===== src/rtl/branch_predict_resolve_pkg.sv =====
// Shared pipeline definitions: NPC-type and next-PC select codes
// used by the control unit, PC-select mux and branch resolver.
package branch_predict_resolve_pkg;

  typedef enum logic [1:0] {
    NPC_PLUS4  = 2'b00,
    NPC_BRANCH = 2'b01,
    NPC_JUMP   = 2'b10,
    NPC_RSVD   = 2'b11
  } npc_type_e;

  typedef enum logic [1:0] {
    NXT_PLUS4   = 2'b00,
    NXT_RECOVER = 2'b01,
    NXT_JUMP    = 2'b10,
    NXT_BRANCH  = 2'b11
  } next_type_e;

  // Only a wrong branch guess or a jump redirects fetch.
  function automatic next_type_e resolve_next(
    input logic       valid,
    input logic [1:0] npc,
    input logic       zero,
    input logic       pred
  );
    logic br;
    next_type_e r;
    br = valid && (npc == NPC_BRANCH);
    r  = NXT_PLUS4;
    unique case (1'b1)
      (br && (pred != zero) && zero):  r = NXT_BRANCH;
      (br && (pred != zero) && !zero): r = NXT_RECOVER;
      (valid && (npc == NPC_JUMP)):    r = NXT_JUMP;
      default:                         r = NXT_PLUS4;
    endcase
    return r;
  endfunction

endpackage


===== src/rtl/branch_predict_resolve_if.sv =====
// Predict/resolve bundle between the IF/EX pipeline
// and the branch history table.
interface branch_predict_resolve_if #(
  parameter int PC_W   = 32,
  parameter int STAT_W = 16
);

  logic [PC_W-1:0]   pd_pc;
  logic              pd_taken;
  logic              ex_valid;
  logic [PC_W-1:0]   ex_pc;
  logic [1:0]        ex_npc_type;
  logic              ex_zero;
  logic              ex_pred_taken;
  logic [1:0]        next_type;
  logic              flush;
  logic              stats_clr;
  logic [STAT_W-1:0] br_cnt;
  logic [STAT_W-1:0] mis_cnt;

  modport master (
    output pd_pc, ex_valid, ex_pc,
    output ex_npc_type, ex_zero,
    output ex_pred_taken, stats_clr,
    input  pd_taken, next_type, flush,
    input  br_cnt, mis_cnt
  );

  modport slave (
    input  pd_pc, ex_valid, ex_pc,
    input  ex_npc_type, ex_zero,
    input  ex_pred_taken, stats_clr,
    output pd_taken, next_type, flush,
    output br_cnt, mis_cnt
  );

endinterface


===== src/rtl/branch_predict_resolve_sat_counter.sv =====
// Saturating up/down counter for one branch history entry;
// exposes its next value so the predictor can bypass it.
module sat_counter #(
  parameter int CNT_W = 2
) (
  input  logic             clk,
  input  logic             rst,
  input  logic             inc,
  input  logic             dec,
  input  logic [CNT_W-1:0] init,
  output logic [CNT_W-1:0] cnt,
  output logic [CNT_W-1:0] nxt
);

  logic [CNT_W-1:0] cnt_q;

  always_comb begin
    nxt = cnt_q;
    if (inc && (cnt_q != '1))
      nxt = cnt_q + 1'b1;
    else if (dec && (cnt_q != '0))
      nxt = cnt_q - 1'b1;
  end

  always_ff @(posedge clk) begin
    if (rst) cnt_q <= init;
    else     cnt_q <= nxt;
  end

  assign cnt = cnt_q;

endmodule


===== src/rtl/branch_predict_resolve.sv =====
// Bimodal branch predictor with EX-stage resolution,
// fetch redirect select and prediction statistics.
module branch_predict_resolve
  import branch_predict_resolve_pkg::*;
#(
  parameter int PC_W      = 32,
  parameter int BHT_DEPTH = 16,
  parameter int CNT_W     = 2,
  parameter int STAT_W    = 16
) (
  input logic clk,
  input logic rst,
  branch_predict_resolve_if.slave bus
);

  localparam int IDX_W = $clog2(BHT_DEPTH);
  localparam logic [CNT_W-1:0] INIT =
    CNT_W'((1 << (CNT_W - 1)) - 1);

  logic [IDX_W-1:0]  pd_idx;
  logic [IDX_W-1:0]  ex_idx;
  logic              is_br;
  logic              upd;
  logic              mispredict;
  logic [1:0]        nt;
  logic [CNT_W-1:0]  cnt [BHT_DEPTH];
  logic [CNT_W-1:0]  nxt [BHT_DEPTH];
  logic [STAT_W-1:0] br_q;
  logic [STAT_W-1:0] mis_q;
  logic              unused;

  assign pd_idx = bus.pd_pc[IDX_W+1:2];
  assign ex_idx = bus.ex_pc[IDX_W+1:2];

  assign is_br = bus.ex_valid &&
                 (bus.ex_npc_type == NPC_BRANCH);
  assign upd   = is_br && !rst;
  assign mispredict = upd &&
    (bus.ex_pred_taken != bus.ex_zero);

  for (genvar i = 0; i < BHT_DEPTH; i++) begin : g_bht
    logic hit;
    assign hit = upd && (ex_idx == IDX_W'(i));
    sat_counter #(.CNT_W(CNT_W)) u_cnt (
      .clk  (clk),
      .rst  (rst),
      .inc  (hit && bus.ex_zero),
      .dec  (hit && !bus.ex_zero),
      .init (INIT),
      .cnt  (cnt[i]),
      .nxt  (nxt[i])
    );
  end

  // Same-cycle update of the fetched entry is forwarded.
  assign bus.pd_taken =
    (upd && (pd_idx == ex_idx)) ?
    nxt[ex_idx][CNT_W-1] : cnt[pd_idx][CNT_W-1];

  assign nt = rst ? NXT_PLUS4 :
    resolve_next(bus.ex_valid, bus.ex_npc_type,
                 bus.ex_zero, bus.ex_pred_taken);

  assign bus.next_type = nt;
  assign bus.flush     = (nt != NXT_PLUS4);

  always_ff @(posedge clk) begin
    if (rst || bus.stats_clr) begin
      br_q  <= '0;
      mis_q <= '0;
    end else if (upd) begin
      if (br_q != '1)
        br_q <= br_q + 1'b1;
      if (mispredict && (mis_q != '1))
        mis_q <= mis_q + 1'b1;
    end
  end

  assign bus.br_cnt  = br_q;
  assign bus.mis_cnt = mis_q;

  assign unused = ^{bus.pd_pc[1:0], bus.ex_pc[1:0],
                    bus.pd_pc[PC_W-1:IDX_W+2],
                    bus.ex_pc[PC_W-1:IDX_W+2]};

endmodule


===== src/flat_wrapper.sv =====
// flat-port wrapper written by rule: the top's interface ports become plain ports
module branch_predict_resolve_flat import branch_predict_resolve_pkg::*;
#(
  parameter int PC_W      = 32,
  parameter int BHT_DEPTH = 16,
  parameter int CNT_W     = 2,
  parameter int STAT_W    = 16
)
  (clk, rst, bus_pd_pc, bus_ex_valid, bus_ex_pc, bus_ex_npc_type, bus_ex_zero, bus_ex_pred_taken, bus_stats_clr, bus_pd_taken, bus_next_type, bus_flush, bus_br_cnt, bus_mis_cnt);
  branch_predict_resolve_if #(.PC_W(PC_W), .STAT_W(STAT_W)) bus_i ();
  input logic clk;
  input logic rst;
  input wire logic [$bits(bus_i.pd_pc)-1:0] bus_pd_pc;
  input wire logic [$bits(bus_i.ex_valid)-1:0] bus_ex_valid;
  input wire logic [$bits(bus_i.ex_pc)-1:0] bus_ex_pc;
  input wire logic [$bits(bus_i.ex_npc_type)-1:0] bus_ex_npc_type;
  input wire logic [$bits(bus_i.ex_zero)-1:0] bus_ex_zero;
  input wire logic [$bits(bus_i.ex_pred_taken)-1:0] bus_ex_pred_taken;
  input wire logic [$bits(bus_i.stats_clr)-1:0] bus_stats_clr;
  output wire logic [$bits(bus_i.pd_taken)-1:0] bus_pd_taken;
  output wire logic [$bits(bus_i.next_type)-1:0] bus_next_type;
  output wire logic [$bits(bus_i.flush)-1:0] bus_flush;
  output wire logic [$bits(bus_i.br_cnt)-1:0] bus_br_cnt;
  output wire logic [$bits(bus_i.mis_cnt)-1:0] bus_mis_cnt;
  assign bus_i.pd_pc = bus_pd_pc;
  assign bus_i.ex_valid = bus_ex_valid;
  assign bus_i.ex_pc = bus_ex_pc;
  assign bus_i.ex_npc_type = bus_ex_npc_type;
  assign bus_i.ex_zero = bus_ex_zero;
  assign bus_i.ex_pred_taken = bus_ex_pred_taken;
  assign bus_i.stats_clr = bus_stats_clr;
  assign bus_pd_taken = bus_i.pd_taken;
  assign bus_next_type = bus_i.next_type;
  assign bus_flush = bus_i.flush;
  assign bus_br_cnt = bus_i.br_cnt;
  assign bus_mis_cnt = bus_i.mis_cnt;
  branch_predict_resolve #(.PC_W(PC_W), .BHT_DEPTH(BHT_DEPTH), .CNT_W(CNT_W), .STAT_W(STAT_W)) u_core (.clk(clk), .rst(rst), .bus(bus_i));
endmodule

===== config.mk =====
export PLATFORM = asap7
export DESIGN_NAME = branch_predict_resolve_flat
export DESIGN_NICKNAME = d
export VERILOG_FILES = /design/src/rtl/branch_predict_resolve_pkg.sv /design/src/rtl/branch_predict_resolve_if.sv /design/src/rtl/branch_predict_resolve_sat_counter.sv /design/src/rtl/branch_predict_resolve.sv /design/src/flat_wrapper.sv
export SDC_FILE = /design/constraint.sdc
export NUM_CORES = 1
export LEC_CHECK = 0
export ABC_AREA = 1
export BUFFER_PORTS_ARGS = -buffer_cell BUFx2_ASAP7_75t_R
export CAP_MARGIN = 20
export CORE_ASPECT_RATIO = 1.2
export CORE_MARGIN = 1
export CORE_UTILIZATION = 56
export CORNER = WC
export DETAILED_ROUTE_END_ITERATION = 8
export PLACE_DENSITY_LB_ADDON = 0.1
export SLEW_MARGIN = 20
export SYNTH_ARGS = -nofsm -noshare
export SYNTH_HDL_FRONTEND = slang
export SYNTH_SLANG_ARGS = --single-unit

===== constraint.sdc =====
# times in ps, capacitances in fF
create_clock -name clk -period 600 [get_ports clk]
set_input_delay 60 -clock clk [delete_from_list [all_inputs] [get_ports clk]]
set_output_delay 60 -clock clk [all_outputs]
set_load 2 [all_outputs]

===== asap7_excerpts/config.mk =====
# Excerpt of asap7/config.mk
# The design's config.mk overrides what is set with ?=.
export DONT_USE_CELLS          = *x1p*_ASAP7* *xp*_ASAP7*
export DONT_USE_CELLS          += SDF* ICG*
export IO_PLACER_H             ?= M4
export IO_PLACER_V             ?= M5
export MIN_ROUTING_LAYER       ?= M2
export MIN_CLK_ROUTING_LAYER   ?= M4
export MAX_ROUTING_LAYER       ?= M7

===== asap7_excerpts/tech.lef =====
# Excerpt of asap7/lef/asap7_tech_1x_201209.lef
LAYER M1
  TYPE ROUTING ;
  DIRECTION VERTICAL ;
  PITCH 0.036 ;
  WIDTH 0.018 ;
END M1
LAYER M2
  TYPE ROUTING ;
  DIRECTION HORIZONTAL ;
  WIDTH 0.018 ;
  PITCH 0.045 0.036 ;
END M2
LAYER M3
  TYPE ROUTING ;
  DIRECTION VERTICAL ;
  PITCH 0.036 ;
  WIDTH 0.018 ;
END M3
LAYER M4
  TYPE ROUTING ;
  DIRECTION HORIZONTAL ;
  PITCH 0.048 ;
  WIDTH 0.024 ;
END M4
LAYER M5
  TYPE ROUTING ;
  DIRECTION VERTICAL ;
  PITCH 0.048 ;
  WIDTH 0.024 ;
END M5
LAYER M6
  TYPE ROUTING ;
  DIRECTION HORIZONTAL ;
  PITCH 0.064 ;
  WIDTH 0.032 ;
END M6
LAYER M7
  TYPE ROUTING ;
  DIRECTION VERTICAL ;
  PITCH 0.064 ;
  WIDTH 0.032 ;
  TYPE ROUTING ;
  DIRECTION VERTICAL ;
END M7
# Excerpt of asap7/lef/asap7sc7p5t_28_R_1x_220121a.lef
SITE asap7sc7p5t
  CLASS CORE ;
  SIZE 0.054 BY 0.270 ;
END asap7sc7p5t

===== asap7_excerpts/setRC.tcl =====
# Excerpt of asap7/setRC.tcl
# Resistance in kohm and capacitance in fF, per um of wire. Final timing uses extracted values instead.
set_layer_rc -layer M2 -resistance 4.62311E-02 -capacitance 1.84542E-01
set_layer_rc -layer M3 -resistance 3.63251E-02 -capacitance 1.53955E-01
set_layer_rc -layer M4 -resistance 2.03083E-02 -capacitance 1.89434E-01
set_layer_rc -layer M5 -resistance 1.93005E-02 -capacitance 1.71593E-01
set_layer_rc -layer M6 -resistance 1.18619E-02 -capacitance 1.76146E-01
set_layer_rc -layer M7 -resistance 1.25311E-02 -capacitance 1.47030E-01
set_wire_rc -signal -resistance 3.23151E-02 -capacitance 1.73323E-01
set_wire_rc -clock -resistance 5.13971E-02 -capacitance 1.44549E-01

===== asap7_excerpts/cells.lib =====
/* Parts of the Liberty data used for synthesis and timing (excerpt, values as in the source). It
   holds, for a selection of cell families, the type with the most instances after synthesis (run
   1). Some cells of the worst setup path after synthesis (run 1) are included. Some of that path's
   arcs have their delay table, in full. Further tables are examples, with their first few index
   points only. Units and nominal conditions, the same in each file, are given once. Everything else
   is left out. */
/* asap7/lib/NLDM/asap7sc7p5t_AO_RVT_SS_nldm_211120.lib.gz */
library (asap7sc7p5t_AO_RVT_SS_nldm_211120) {
  delay_model : table_lookup;
  capacitive_load_unit (1,ff);
  leakage_power_unit : "1pW";
  time_unit : "1ps";
  voltage_unit : "1V";
  nom_temperature : 100;
  nom_voltage : 0.63;
  operating_conditions (PVT_0P63V_100C) {
    process : 1;
    temperature : 100;
    voltage : 0.63;
  }
  lu_table_template (delay_template_7x7_x1) {
    variable_1 : input_net_transition;
    variable_2 : total_output_net_capacitance;
  }
  cell (AO21x1_ASAP7_75t_R) {
    area : 0.08748;
    leakage_power () {
      value : 1595.57;
    }
    pin (Y) {
      direction : output;
      function : "(A1 * A2) + (B)";
      timing () {
        related_pin : "A1";
        timing_sense : positive_unate;
        timing_type : combinational;
        cell_fall (delay_template_7x7_x1) {
          index_1 ("5, 10, 20, 40, 80, 160, 320");
          index_2 ("0.72, 1.44, 2.88, 5.76, 11.52, 23.04, 46.08");
          values ( \
            "29.6565, 34.2718, 42.2126, 56.7013, 84.7795, 140.547, 251.876", \
            "31.0481, 35.7188, 43.6294, 58.1717, 86.1846, 141.979, 253.294", \
            "33.9511, 38.566, 46.5066, 61.0042, 89.1069, 144.897, 256.216", \
            "39.9389, 44.5827, 52.5318, 67.0777, 95.1715, 150.938, 262.283", \
            "48.8057, 53.6596, 61.813, 76.6121, 104.773, 160.547, 271.89", \
            "60.6474, 65.8104, 74.2481, 89.0821, 117.506, 173.534, 284.867", \
            "76.6073, 82.1976, 91.075, 106.172, 134.459, 190.638, 302.371" \
          );
        }
      }
    }
    pin (A1) {
      direction : input;
      capacitance : 0.514506;
    }
    pin (A2) {
      direction : input;
      capacitance : 0.528252;
    }
    pin (B) {
      direction : input;
      capacitance : 0.529141;
    }
  }
}
/* asap7/lib/NLDM/asap7sc7p5t_INVBUF_RVT_SS_nldm_220122.lib.gz */
library (asap7sc7p5t_INVBUF_RVT_SS_nldm_211120) {
  cell (INVx1_ASAP7_75t_R) {
    area : 0.04374;
    leakage_power () {
      value : 707.158;
    }
    pin (Y) {
      direction : output;
      function : "!A";
    }
    pin (A) {
      direction : input;
      capacitance : 0.578766;
    }
  }
}
/* asap7/lib/NLDM/asap7sc7p5t_SEQ_RVT_SS_nldm_220123.lib */
library (asap7sc7p5t_SEQ_RVT_SS_nldm_220123) {
  power_lut_template (passive_power_template_7x1) {
    variable_1 : input_transition_time;
  }
  cell (DFFHQNx1_ASAP7_75t_R) {
    area : 0.2916;
    leakage_power () {
      value : 3148.24;
    }
    pin (QN) {
      direction : output;
      function : "IQN";
    }
    pin (CLK) {
      direction : input;
      capacitance : 0.446638;
      internal_power () {
        when : "(!D * !QN)";
        fall_power (passive_power_template_7x1) {
          index_1 ("5, 10, 20");
          values ( \
            "0.451302, 0.449199, 0.445102" \
          );
        }
      }
    }
    pin (D) {
      direction : input;
      capacitance : 0.524726;
    }
    ff (IQN,IQNN) {
      clocked_on : "CLK";
      next_state : "!D";
    }
  }
}
/* asap7/lib/NLDM/asap7sc7p5t_SIMPLE_RVT_SS_nldm_211120.lib.gz */
library (asap7sc7p5t_SIMPLE_RVT_SS_nldm_211120) {
  lu_table_template (delay_template_7x7_x1) {
    variable_1 : input_net_transition;
    variable_2 : total_output_net_capacitance;
  }
  cell (NAND2x1_ASAP7_75t_R) {
    area : 0.08748;
    leakage_power () {
      value : 1019.9;
    }
    pin (Y) {
      direction : output;
      function : "(!A) + (!B)";
    }
    pin (A) {
      direction : input;
      capacitance : 0.924899;
    }
    pin (B) {
      direction : input;
      capacitance : 0.924444;
    }
  }
  cell (NAND2x2_ASAP7_75t_R) {
    area : 0.1458;
    pin (Y) {
      direction : output;
      function : "(!A) + (!B)";
      timing () {
        related_pin : "A";
        timing_sense : negative_unate;
        timing_type : combinational;
        cell_rise (delay_template_7x7_x1) {
          index_1 ("5, 10, 20, 40, 80, 160, 320");
          index_2 ("1.44, 2.88, 5.76, 11.52, 23.04, 46.08, 92.16");
          values ( \
            "14.9788, 19.7408, 29.1277, 47.7103, 84.7072, 158.603, 306.278", \
            "16.5753, 21.4107, 30.8339, 49.3791, 86.3602, 160.253, 307.951", \
            "20.1572, 24.9434, 34.3372, 53.0471, 89.985, 163.855, 311.448", \
            "26.9107, 32.4294, 42.0363, 60.6491, 97.5008, 171.612, 319.225", \
            "36.1558, 43.7543, 56.1302, 75.4847, 112.696, 186.399, 333.479", \
            "49.1824, 59.5327, 76.3554, 102.763, 143.117, 216.346, 364.073", \
            "67.3829, 81.1114, 104.489, 140.432, 195.75, 278.498, 424.51" \
          );
        }
      }
    }
    pin (A) {
      direction : input;
      capacitance : 1.79122;
    }
    pin (B) {
      direction : input;
      capacitance : 1.91095;
    }
  }
  cell (NOR3x2_ASAP7_75t_R) {
    area : 0.2916;
    pin (Y) {
      direction : output;
      function : "(!A * !B * !C)";
      timing () {
        related_pin : "A";
        timing_sense : negative_unate;
        timing_type : combinational;
        cell_fall (delay_template_7x7_x1) {
          index_1 ("5, 10, 20, 40, 80, 160, 320");
          index_2 ("1.44, 2.88, 5.76, 11.52, 23.04, 46.08, 92.16");
          values ( \
            "12.1638, 15.9651, 23.1528, 37.261, 65.2732, 121.178, 232.934", \
            "13.9111, 17.6525, 25.0764, 39.2262, 67.3324, 123.298, 234.955", \
            "17.4619, 21.2991, 28.6968, 42.8791, 71.119, 126.81, 238.499", \
            "23.0361, 28.0922, 36.0358, 50.4919, 78.412, 134.217, 246.022", \
            "31.1757, 38.1196, 48.9429, 65.5898, 93.4381, 149.767, 261.013", \
            "43.26, 52.4069, 67.512, 90.2851, 124.717, 180.809, 292.041", \
            "61.3517, 74.1373, 94.5289, 125.419, 172.827, 242.348, 354.548" \
          );
        }
      }
    }
    pin (A) {
      direction : input;
      capacitance : 2.50344;
    }
    pin (B) {
      direction : input;
      capacitance : 2.43679;
    }
    pin (C) {
      direction : input;
      capacitance : 2.24021;
    }
  }
}

**After elaboration in Yosys (flattened, before gate mapping)**

Cells that the tools add are included.

- Bits in registers: 64
- Latch bits: 0
- Bits in writable memories: 0
- Memory bits (read-only): 0
- Bits of input ports: 72
- Logic and storage cells: 246
- Memories kept: 0

- Add/sub/neg operators: 34
- Multiply operators: 0
- Div/mod/pow operators: 0
- Magnitude comparators: 2
- Eq/ne operators: 37
- Shift-type cells: 0
- Muxes and demuxes: 41
- Bitwise gates (word level): 2
- Reduce and logical (&&, ||, !) cells: 112

Operators with widths:

| kind | count |
|---|---|
| logical AND 1 bit | 89 |
| 2-to-1 mux 2 bit | 37 |
| nonzero test 2 bit | 17 |
| adder 16 x 1 -> 16 bit (second input constant) | 2 |
| adder 2 x 1 -> 2 bit (second input constant) | 16 |
| == test 4 bit (second input constant) | 8 |
| != test 16 bit (second input constant) | 2 |
| != test 2 bit (second input constant) | 16 |
| subtractor 2 x 1 -> 2 bit (second input constant) | 16 |
| binary-select mux 2 bit (select 4 bit) | 2 |
| == test 4 x 3 -> 1 bit (second input constant) | 4 |
| greater-or-equal comparator 5 bit (second input constant) | 2 |
| inverter 4 -> 5 bit | 2 |
| == test 4 x 2 -> 1 bit (second input constant) | 2 |
| one-hot mux 2 bit (3 select lines) | 1 |
| == test 4 x 1 -> 1 bit (second input constant) | 1 |
| == test 4 bit | 1 |
| zero test 4 bit | 1 |
| AND reduction 2 bit | 2 |
| == test 2 x 1 -> 1 bit (second input constant) | 1 |
| == test 2 bit (second input constant) | 1 |
| zero test 1 bit | 2 |
| logical OR 1 bit | 1 |
| 2-to-1 mux 1 bit | 1 |
| != test 1 bit | 1 |

**Depth between registers and ports, before layout**

Gate-level depths: netlist (run 1).

- Word-level depth: 12
- Depth in mapped cells: 13
- Depth with buffers taken out: 11

**Cells and area by module**

From an unflattened synthesis (run 1), not the netlist that was laid out.

- Cells, all modules: 766
- Area, all modules: 82.333 µm²

Modules (own cells, without submodules):

| module | instances | cells an instance | area each (µm²) | sequential area each (µm²) |
|---|---|---|---|---|
| branch_predict_resolve | 1 | 398 | 42.676 | 9.331 |
| sat_counter | 16 | 23 | 2.479 | 0.583 |

**Worst setup path before layout (run 1)**

No wires, ideal clock.

- Path type: flip-flop to flip-flop
- Start: register u_core.br_q[2] (netlist: u_core.bus.br_cnt[2])
- End: register u_core.br_q[1] (netlist: u_core.bus.br_cnt[1])
- Setup time: 29.2 ps
- Data arrival time: 457.4 ps
- Data required time: 570.8 ps
- Path slack: 113.4 ps
- Stages on the path, launching flop included: 12
- Buffers on the path: 0
- Path through: DFFHQNx1 NOR2x2 NAND2x2 NOR3x2 NAND3x2 NOR2x2 NAND3x2 INVx3 AOI21x1 INVx4 AO21x1 NOR2x2

- Longest elaborated chain between the ends: 2

Ends and longest elaborated chain:

| item | line | text |
|---|---|---|
| from (decl) | branch_predict_resolve.sv:28 | `logic [STAT_W-1:0] br_q;` |
| from (signal assigned) | branch_predict_resolve.sv:73 | `br_q <= br_q + 1'b1;` |
| != test 16 bit | branch_predict_resolve.sv:72 | `if (br_q != '1)` |
| AND reduction 2 bit (no source line) | -- |  |

No other way between the ends.
A chain may end at the register's enable or synchronous reset.

**Final worst setup path (run 1)**

- Start: register u_core.g_bht[5].u_cnt.cnt_q[1]
- End: output port bus_pd_taken

- Longest elaborated chain between the ends: 8

Ends and longest elaborated chain:

| item | line | text |
|---|---|---|
| from (decl) | branch_predict_resolve_sat_counter.sv:15 | `logic [CNT_W-1:0] cnt_q;` |
| from (signal assigned) | branch_predict_resolve_sat_counter.sv:26 | `if (rst) cnt_q <= init;` |
| from (signal assigned) | branch_predict_resolve_sat_counter.sv:27 | `else cnt_q <= nxt;` |
| branches (longest 7 deep; another with subtractor 2 x 1 -> 2 bit) | -- |  |
| 2-to-1 mux 1 bit * | branch_predict_resolve.sv:57 | `(upd && (pd_idx == ex_idx)) ?` |
| to (decl) | flat_wrapper.sv:20 | `output wire logic [$bits(bus_i.pd_taken)-1:0] bus_pd_taken;` |

Mark *: on every way between the ends. The select of a mux whose other input is x is not followed.

**Cells and area after synthesis (run 1), for the excerpt's cell types**

Cells by type:

| library cell | count | total area (µm²) |
|---|---|---|
| INVx1 | 86 | 3.762 |
| DFFHQNx1 | 64 | 18.662 |
| AO21x1 | 58 | 5.074 |
| NAND2x1 | 57 | 4.986 |
| NOR3x2 | 1 | 0.292 |
| NAND2x2 | 1 | 0.146 |
| types not in the excerpt (30) | 277 | 29.947 |
| all cells | 544 | 62.869 |

**Cell delays on the worst setup path before layout (run 1)**

No wires, ideal clock.

- Path type: flip-flop to flip-flop
- Launch clock arrival: 0.0 ps

Arcs:

| library cell | timing arc | edge in and out | input slew (ps) | fanout | output load (fF) | cell delay (ps) | output arrival (ps) |
|---|---|---|---|---|---|---|---|
| DFFHQNx1 | CLK to QN | rise to rise | 0.0 | 4 | 4.26 | 97.4 | 97.4 |
| NOR2x2 | A to Y | rise to fall | 77.2 | 2 | 2.65 | 37.0 | 134.3 |
| NAND2x2 | A to Y | fall to rise | 36.5 | 1 | 2.50 | 29.7 | 164.0 |
| NOR3x2 | A to Y | rise to fall | 33.1 | 3 | 3.89 | 28.5 | 192.5 |
| NAND3x2 | A to Y | fall to rise | 43.0 | 3 | 4.07 | 36.8 | 229.3 |
| NOR2x2 | B to Y | rise to fall | 50.3 | 2 | 3.36 | 29.9 | 259.2 |
| NAND3x2 | A to Y | fall to rise | 37.1 | 3 | 3.15 | 31.8 | 290.9 |
| INVx3 | A to Y | rise to fall | 44.8 | 3 | 2.15 | 17.9 | 308.9 |
| AOI21x1 | A2 to Y | fall to rise | 18.2 | 5 | 5.67 | 49.9 | 358.8 |
| INVx4 | A to Y | rise to fall | 89.7 | 9 | 7.61 | 36.7 | 395.5 |
| AO21x1 | A1 to Y | fall to fall | 39.6 | 1 | 1.92 | 47.1 | 442.6 |
| NOR2x2 | B to Y | fall to rise | 27.7 | 1 | 0.52 | 14.8 | 457.4 |

- Data arrival time: 457.4 ps
- Data required time: 570.8 ps
- Path slack: 113.4 ps

==> summary.md, run 1 <==
The logs give 497 ps for the endpoint arrival time on the critical path and 57.7% for the effective utilization at floorplan. The count of mapped cells out of synthesis is 544, and the via count of the first global-routing pass is 4,400. The mean number of vias per cell is 6.50.

The congestion estimate from routability-driven global placement came to 0.541. Summed over all nets, the half-perimeter wirelength after detailed placement is 918 um. In the final layout, the share of cells above drive strength 1 is 26.3%. The flow ran to the end, and the final reports show no timing, DRC or antenna violations. The DRC marker count from the first detailed-route iteration is 102, and the total power is 0.000227 W. The post-CTS repair timing setup buffer count is 0, and the reported leakage power is 905 nW. The logs give 0 for the number of design rule violations left after detail routing and 64 for the number of sinks handled by clock tree synthesis.

The synthesis-to-layout area growth is 13.5%. The die is 13.6 um tall. The synthesized design devotes to its leading area cell type 29.7% of total area.

The number of core rows was 42. The number of nets in the layout is 676. The die covers 159 um^2. Counting every net in the synthesized netlist gives 616.

The number of iterations in the first detailed-routing pass is 2, and the delay of the slowest critical-path stage is 98 ps. The routed design has 1160 um of wire. The number of maximum-capacitance violations was 0; the clock period minus worst slack was 557 ps. The min-delay analysis places its worst path in the category in2reg. The total negative setup slack was 0 ps.

The root buffer cell chosen for the clock tree is BUFx4. The number of buffers created by CTS is 9. The floorplan step set the die width to 11.7 um. The number of distinct library cells after synthesis came out at 36.

Clock-pin slew was measured on the worst setup and hold paths at 36 ps. The average wire length per cell after detail routing was 1.67 um. The first global-routing pass estimated 1930 um of wire. The share of synthesized flip-flops with an asynchronous set or reset is 0%, and the total power density per cell area is 3180 nW/um^2.

TritonCTS built the clock tree. The H-tree was split into 3 levels. The part of the Yosys area used for sequential elements is 29.7%, and the number of instances resized during post-cts repair is 0. Among the stages of the critical path, the cell type that occurs most often is AOI21x1. 0 antenna diodes ended up in the layout.

For this run, the total global-route usage over all layers was measured as 9.32%. Highest fanout seen on the critical path: 3. DFFHQNx1 takes more of the synthesized area than any other cell. The average instance in the mapped netlist occupies 0.116 um^2. The floorplan step defined a core boundary enclosing 109 um^2.

Setup violations remaining at the end of the flow were counted as 0. The pin slew with the least headroom to its limit was 193 ps. Data on the critical path is required at its endpoint by 540 ps. Setup repair after global routing left no endpoint under its margin.

During placement, the flow inserted port buffers numbering 51. The cell with the biggest individual delay on the critical path was DFFHQNx1. IR analysis of the VDD net gives a maximum drop of 1.81 mV. The logs give 659 for the fill cell instance count of the final layout and 2 for the maximum clock insertion buffer count.

Traced cell by cell, the critical path runs through INVx1, NAND2x1, AO21x1, OR3x1, AOI21x1, AOI21x1, AOI21x1, NOR3x1, AOI21x1, BUFx2. For the vias after detailed routing, the log shows 4,506. The critical path in this run is classified as reg2out. 108 I/O pins were placed.

For this design, the CTS-stage hold fixing added 0 buffers. The dominant synthesized flop cell was DFFHQNx1. The total number of yosys warnings was 1.

The logs give 92 ps for the clock network latency to the later pin of the worst-skew pair and 0 for the global route total overflow. The number of pins with negative max-slew slack in the final report was 0. The startpoint identified for the worst hold timing path is bus_stats_clr. Static timing analysis puts the maximum clock frequency at 1.80 GHz.

The post-synthesis cell area was 62.9 um^2; the ratio of final minimum period to clock period was 92.8%. The clock skew was 5.60 ps. The tools report the endpoint type of the worst setup path as an output port. Entering global routing, the biggest net connects 25 pins. In this run the critical register-to-register path is launched from u_core.bus.br_cnt[2]. Hold timing on the final database bottoms out at a slack of 50.1 ps.

STA classifies the critical path startpoint as a register. The remaining max-slew budget at the tightest pin is 39.7%, and the register bit total from synthesis is 64. The critical path starts at u_core.g_bht[5].u_cnt.cnt[1].

The number of hold violations in the final report was 0. In the post-synthesis netlist, the biggest area contributors are DFFHQNx1 30%, AOI21x1 9.8%, AO21x1 8.1%. The count of nets left with antenna violations once routing finished came out at 0.
[flip-flops by register name (all words and copies together), names as in the netlist]
name and cells:
u_core.g_bht.u_cnt.cnt 32, u_core.bus.br_cnt 16, u_core.bus.mis_cnt 16
[synthesized netlist by cell type (all sizes together), types with 2 or more instances]
cell	n
AND2	23
AND3	19
AND5	2
AO21	58
AO221	5
AOI21	53
AOI211	3
BUF	15
DFFHQN	64
INV	98
MAJ	9
NAND2	58
NAND3	8
NOR2	59
NOR3	5
OA21	11
OA211	2
OAI21	22
OR3	12
XNOR2	2
XOR2	11
[layer usage]
layer | track usage (%) | wire, um | part of all wire, % | up-vias
M1 | - | - | - | 1877
M2 | 18.6 | 423 | 37 | 2405
M3 | 21.0 | 625 | 54 | 188
M4 | 2.71 | 77 | 6.7 | 36
M5 | 2.44 | 28 | 2.4 | 0
M6 | 0 | 0 | 0 | 0
M7 | 0 | 0 | 0 | -
[worst paths after layout]
check	to	slack, ps	cells after the start
min	u_core.bus.mis_cnt[15]	50	4
max reg2reg	u_core.bus.br_cnt[12]	86	12
max	bus_pd_taken	43	10
min reg2reg	u_core.bus.br_cnt[15]	79	1
[per-stage QoR]
stage / instance area, um^2 / util (%) / cells / worst slack [ps]
6_report: 71.4 / 65.5 / 693 / 43.0
5_1_grt: 71.4 / 65.5 / 693 / 13.3
4_1_cts: 71.4 / 65.5 / 693 / 38.8
3_5_place_dp: 68.7 / 63.1 / 677 / 56.6
3_3_place_gp: 68.7 / 63.1 / 677 / 59.0
2_1_floorplan: 62.9 / - / 544 / 113
[critical path: cells and delay by family, from the launching register on]
family,cells,cell delay [ps]
buf+inv,2,71
compound gates,5,125
flops,1,98
simple gates,3,108
[cell usage in the layout, fill, tap and decap left out, drive strengths merged]
master,instances
INV,99
BUF,79
DFFHQN,64
NOR2,59
AO21,58
NAND2,58
AOI21,53
AND2,23
OAI21,22
AND3,19
OR3,12
XOR2,11
OA21,11
MAJ,9
NAND3,8
AO221,5
NOR3,5
AOI211,3
XNOR2,2
OA211,2
AND5,2
OR5,1
AOI22,1
OA221,1
AND4,1
OR2,1
[area by class of cell]
type                       count  area, um^2  share of cell area [%]
clock inverter                 1      0.0729                   0.102
sequential                    64        18.7                    26.2
timing repair buffer          64        4.69                    6.58
multi-input combinational    367        38.3                    53.7
tap                           84        2.45                    3.43
clock buffer                  15        2.54                    3.56
inverter                      98        4.59                    6.44
[power by group]
part | leakage [nW] | switching (W) | total, W | internal, W
sequential | 174 | 0.000000469 | 0.000100 | 0.0000994
clock | 50.3 | 0.0000384 | 0.000105 | 0.0000667
combinational | 681 | 0.0000125 | 0.0000215 | 0.00000829
[cell families after synthesis]
logic type / after synthesis / synth area share (%)
adder cells (fa/ha/maj): 9 / 1.88
AND/OR/NAND/NOR: 189 / 29.1
flip-flops: 64 / 29.7
XOR/XNOR: 13 / 3.32
AO/OA/AOI/OAI: 156 / 26.7
buffers and inverters: 113 / 9.32
Note: power is estimated with default switching activity, not from simulation.
==> run 2, diff against run 1 <==
--- a/config.mk
+++ b/config.mk
@@ -8,9 +8,11 @@
 export ABC_AREA = 1
 export BUFFER_PORTS_ARGS = -buffer_cell BUFx2_ASAP7_75t_R
 export CAP_MARGIN = 20
+export CELL_PAD_IN_SITES_DETAIL_PLACEMENT = 0
+export CELL_PAD_IN_SITES_GLOBAL_PLACEMENT = 1
 export CORE_ASPECT_RATIO = 1.2
 export CORE_MARGIN = 1
-export CORE_UTILIZATION = 56
+export CORE_UTILIZATION = 43
 export CORNER = WC
 export DETAILED_ROUTE_END_ITERATION = 8
 export PLACE_DENSITY_LB_ADDON = 0.1
==> summary.md, run 2 (synthesis results as in run 1) <==
The region available for standard cell placement spans 142 um^2. In the layout the commonest cells are 86 x INVx1, 64 x BUFx2, 64 x DFFHQNx1. The total half-perimeter wirelength after legalization and detailed placement is 969 um, and the number of iterations in the first detailed-routing pass is 3. The kind of cell adding the most delay to the critical path is compound AO/OA/AOI/OAI gates. Measured on the finished design, the core utilization comes to 49.7%. After detailed routing, the average wire length per cell comes to 1.74 um. For the post-detailed-routing wire length, the log shows 1230 um.

The number of design rule violations left after detail routing was 0; the clock period minus worst slack was 547 ps. The instance area at placement is 69.0 um^2. The fraction of power spent switching nets works out to 25.7%. The worst setup path is launched from a register. The largest single stage delay on the critical path is 94 ps.

After clock tree synthesis, the flow added hold-fix buffers numbering 0. In this run the power density over the cells is 2710 nW/um^2. Walking the worst path, the cells encountered are INVx1, NAND2x1, AO21x1, OR3x1, AOI21x1, AOI21x1, AOI21x1, NOR3x1, AOI21x1, BUFx2. The count of buffers added on input and output ports is 51. Summed over all cells, the static leakage comes to 877 nW.

The endpoint arrival time on the critical path is 487 ps, and the remaining max-slew budget at the tightest pin is 33.5%. TritonCTS built the clock tree. The highest fanout seen on the critical path is 3. The detailed router used layers up to and including M5. Wire segments on M4 add up to 76 um in the final route. Setup repair after global routing left no endpoint under its margin.

The final weighted congestion of routability-driven global placement is 0.525, and the buffer and inverter count on the worst path is 2. Leaving out fill and tap cells, the most frequent cell in the layout is INVx1. The clock network is responsible for 36.4% of the overall power. For this design the top-level I/O count stands at 108. The logs give 0 for the number of instances resized during post-cts repair and 0 for the final setup violation count.

The die is 13.0 um wide. The flow ran to the end, and the final reports show no timing, DRC or antenna violations. Global routing used 7.90% of the available tracks. The first global-routing pass estimated 1990 um of wire. Summed over all nets, wire length on M3 after detailed routing comes to 642 um. The final layout contains 675 nets. Global routing finished with a remaining overflow of 0. Among the stages of the critical path, the cell type that occurs most often is AOI21x1.

The slowest stage of the critical path belongs to the cell DFFHQNx1. In the final layout, the share of cells above drive strength 1 is 26.0%. Entering global routing, the biggest net connects 24 pins. The synthesis-to-layout area growth came out at 12.2%. The tools report the number of pins with negative max-slew slack in the final report as 0. Combinational cells account for 11.3% of the total power. After layout, the worst setup slack is 53.2 ps. The tools report the number of levels the H-tree was split into as 3. The clock arrives with 5.77 ps of skew. The endpoint type of the worst setup path was an output port. Clock tree synthesis inserted a total of 9 buffers. For the worst-skew pair, the clock arrives at the later sink with an insertion delay of 91 ps.

The maximum clock insertion buffer count was 2. The tools report the antenna violation net count after detailed routing as 0. After routing the design area is 70.6 um^2. The die is 15.2 um tall. The number of hold violations in the final report is 0, and the vias after detailed routing is 4,449.

After layout, the worst path uses 91.1% of the clock period. Of the total power, registers draw 52.3%. The number of antenna repair diodes came out at 0. The pin slew with the least headroom to its limit is 213 ps, and the clock slew at the register clock pins of the worst setup and hold paths is 33 ps. Critical setup path kind: reg2out.

For this run, the top clock speed supported by timing is 1.83 GHz. The run gives 58.2 ps as the worst setup slack after placement. The reported net switching power came out at 0.0000492 W. The via count of the first global-routing pass is 4,391, and the mean number of vias per cell is 6.33.

After detailed routing, the wire length on M2 is 473 um. Total negative setup slack: 0 ps. The classification of the worst-slack hold path is in2reg. The worst ir drop on vdd is 1.53 mV, and the total die area is 199 um^2. Cell internal power was estimated by the tool at 0.000141 W. For this configuration, the core starts out at a cell density of 44.3%. Max-cap violations in this run came to 0. The number of core rows was 48; the worst hold margin was 20.2 ps. Required time at the endpoint of the critical path: 540 ps. The post-CTS repair timing setup buffer count came out at 0. The number of sinks handled by clock tree synthesis came out at 64. The number of flip-flops under the largest register name was 32; the DRC marker count from the first detailed-route iteration was 56. The cell sitting at the root of the clock tree is a BUFx4.
## run 2: layout make-up
class / instances / area (um^2)
multi-input cells: 367 / 38.3
inverters: 98 / 4.59
fillers: 830 / 71.5
flip-flops and latches: 64 / 18.7
well taps: 96 / 2.80
clock inverters: 2 / 0.146
repair buffers: 63 / 4.59
clock buffers: 13 / 1.43
## run 2: final timing paths
path,start,end,slack [ps],depth (start not counted)
min reg2reg,u_core.bus.br_cnt[15],u_core.bus.br_cnt[15],79,1
min,bus_stats_clr,u_core.bus.mis_cnt[15],20,4
max reg2reg,u_core.bus.br_cnt[2],u_core.bus.br_cnt[1],73,11
max,u_core.g_bht[5].u_cnt.cnt[1],bus_pd_taken,53,10
## run 2: metal layers
layer	vias up	track usage, %
M7	-	0
M6	0	0
M5	0	2.73
M4	35	1.90
M3	150	17.1
M2	2390	16.5
M1	1874	-
## run 2: stage by stage
| step | total power (W) | instances |
|---|---|---|
| after global placement | 0.000126 | 688 |
| after detailed placement | 0.000126 | 688 |
| after global routing | 0.000197 | 703 |
| final | 0.000191 | 703 |
| after floorplan | 0.000121 | 544 |
| after CTS | 0.000193 | 703 |
## run 2: power groups by stage
stage	registers (W)	clock network, W	logic (W)
3_3_place_gp	0.000104	0	0.0000217
2_1_floorplan	0.000104	0	0.0000168
3_5_place_dp	0.000104	0	0.0000218
5_1_grt	0.000100	0.0000745	0.0000228
6_report	0.000100	0.0000697	0.0000216
4_1_cts	0.000100	0.0000715	0.0000218
## run 2: worst register-to-register path, stage by stage, from the launching register on
cell and delay [ps]:
DFFHQNx1 112, NOR2x2 39, NAND2x2 31, NOR3x2 29
NAND3x2 39, NOR2x2 32, NAND3x2 34, INVx3 20
AOI21x1 63, INVx4 45, AO21x1 53, NOR2x2 16
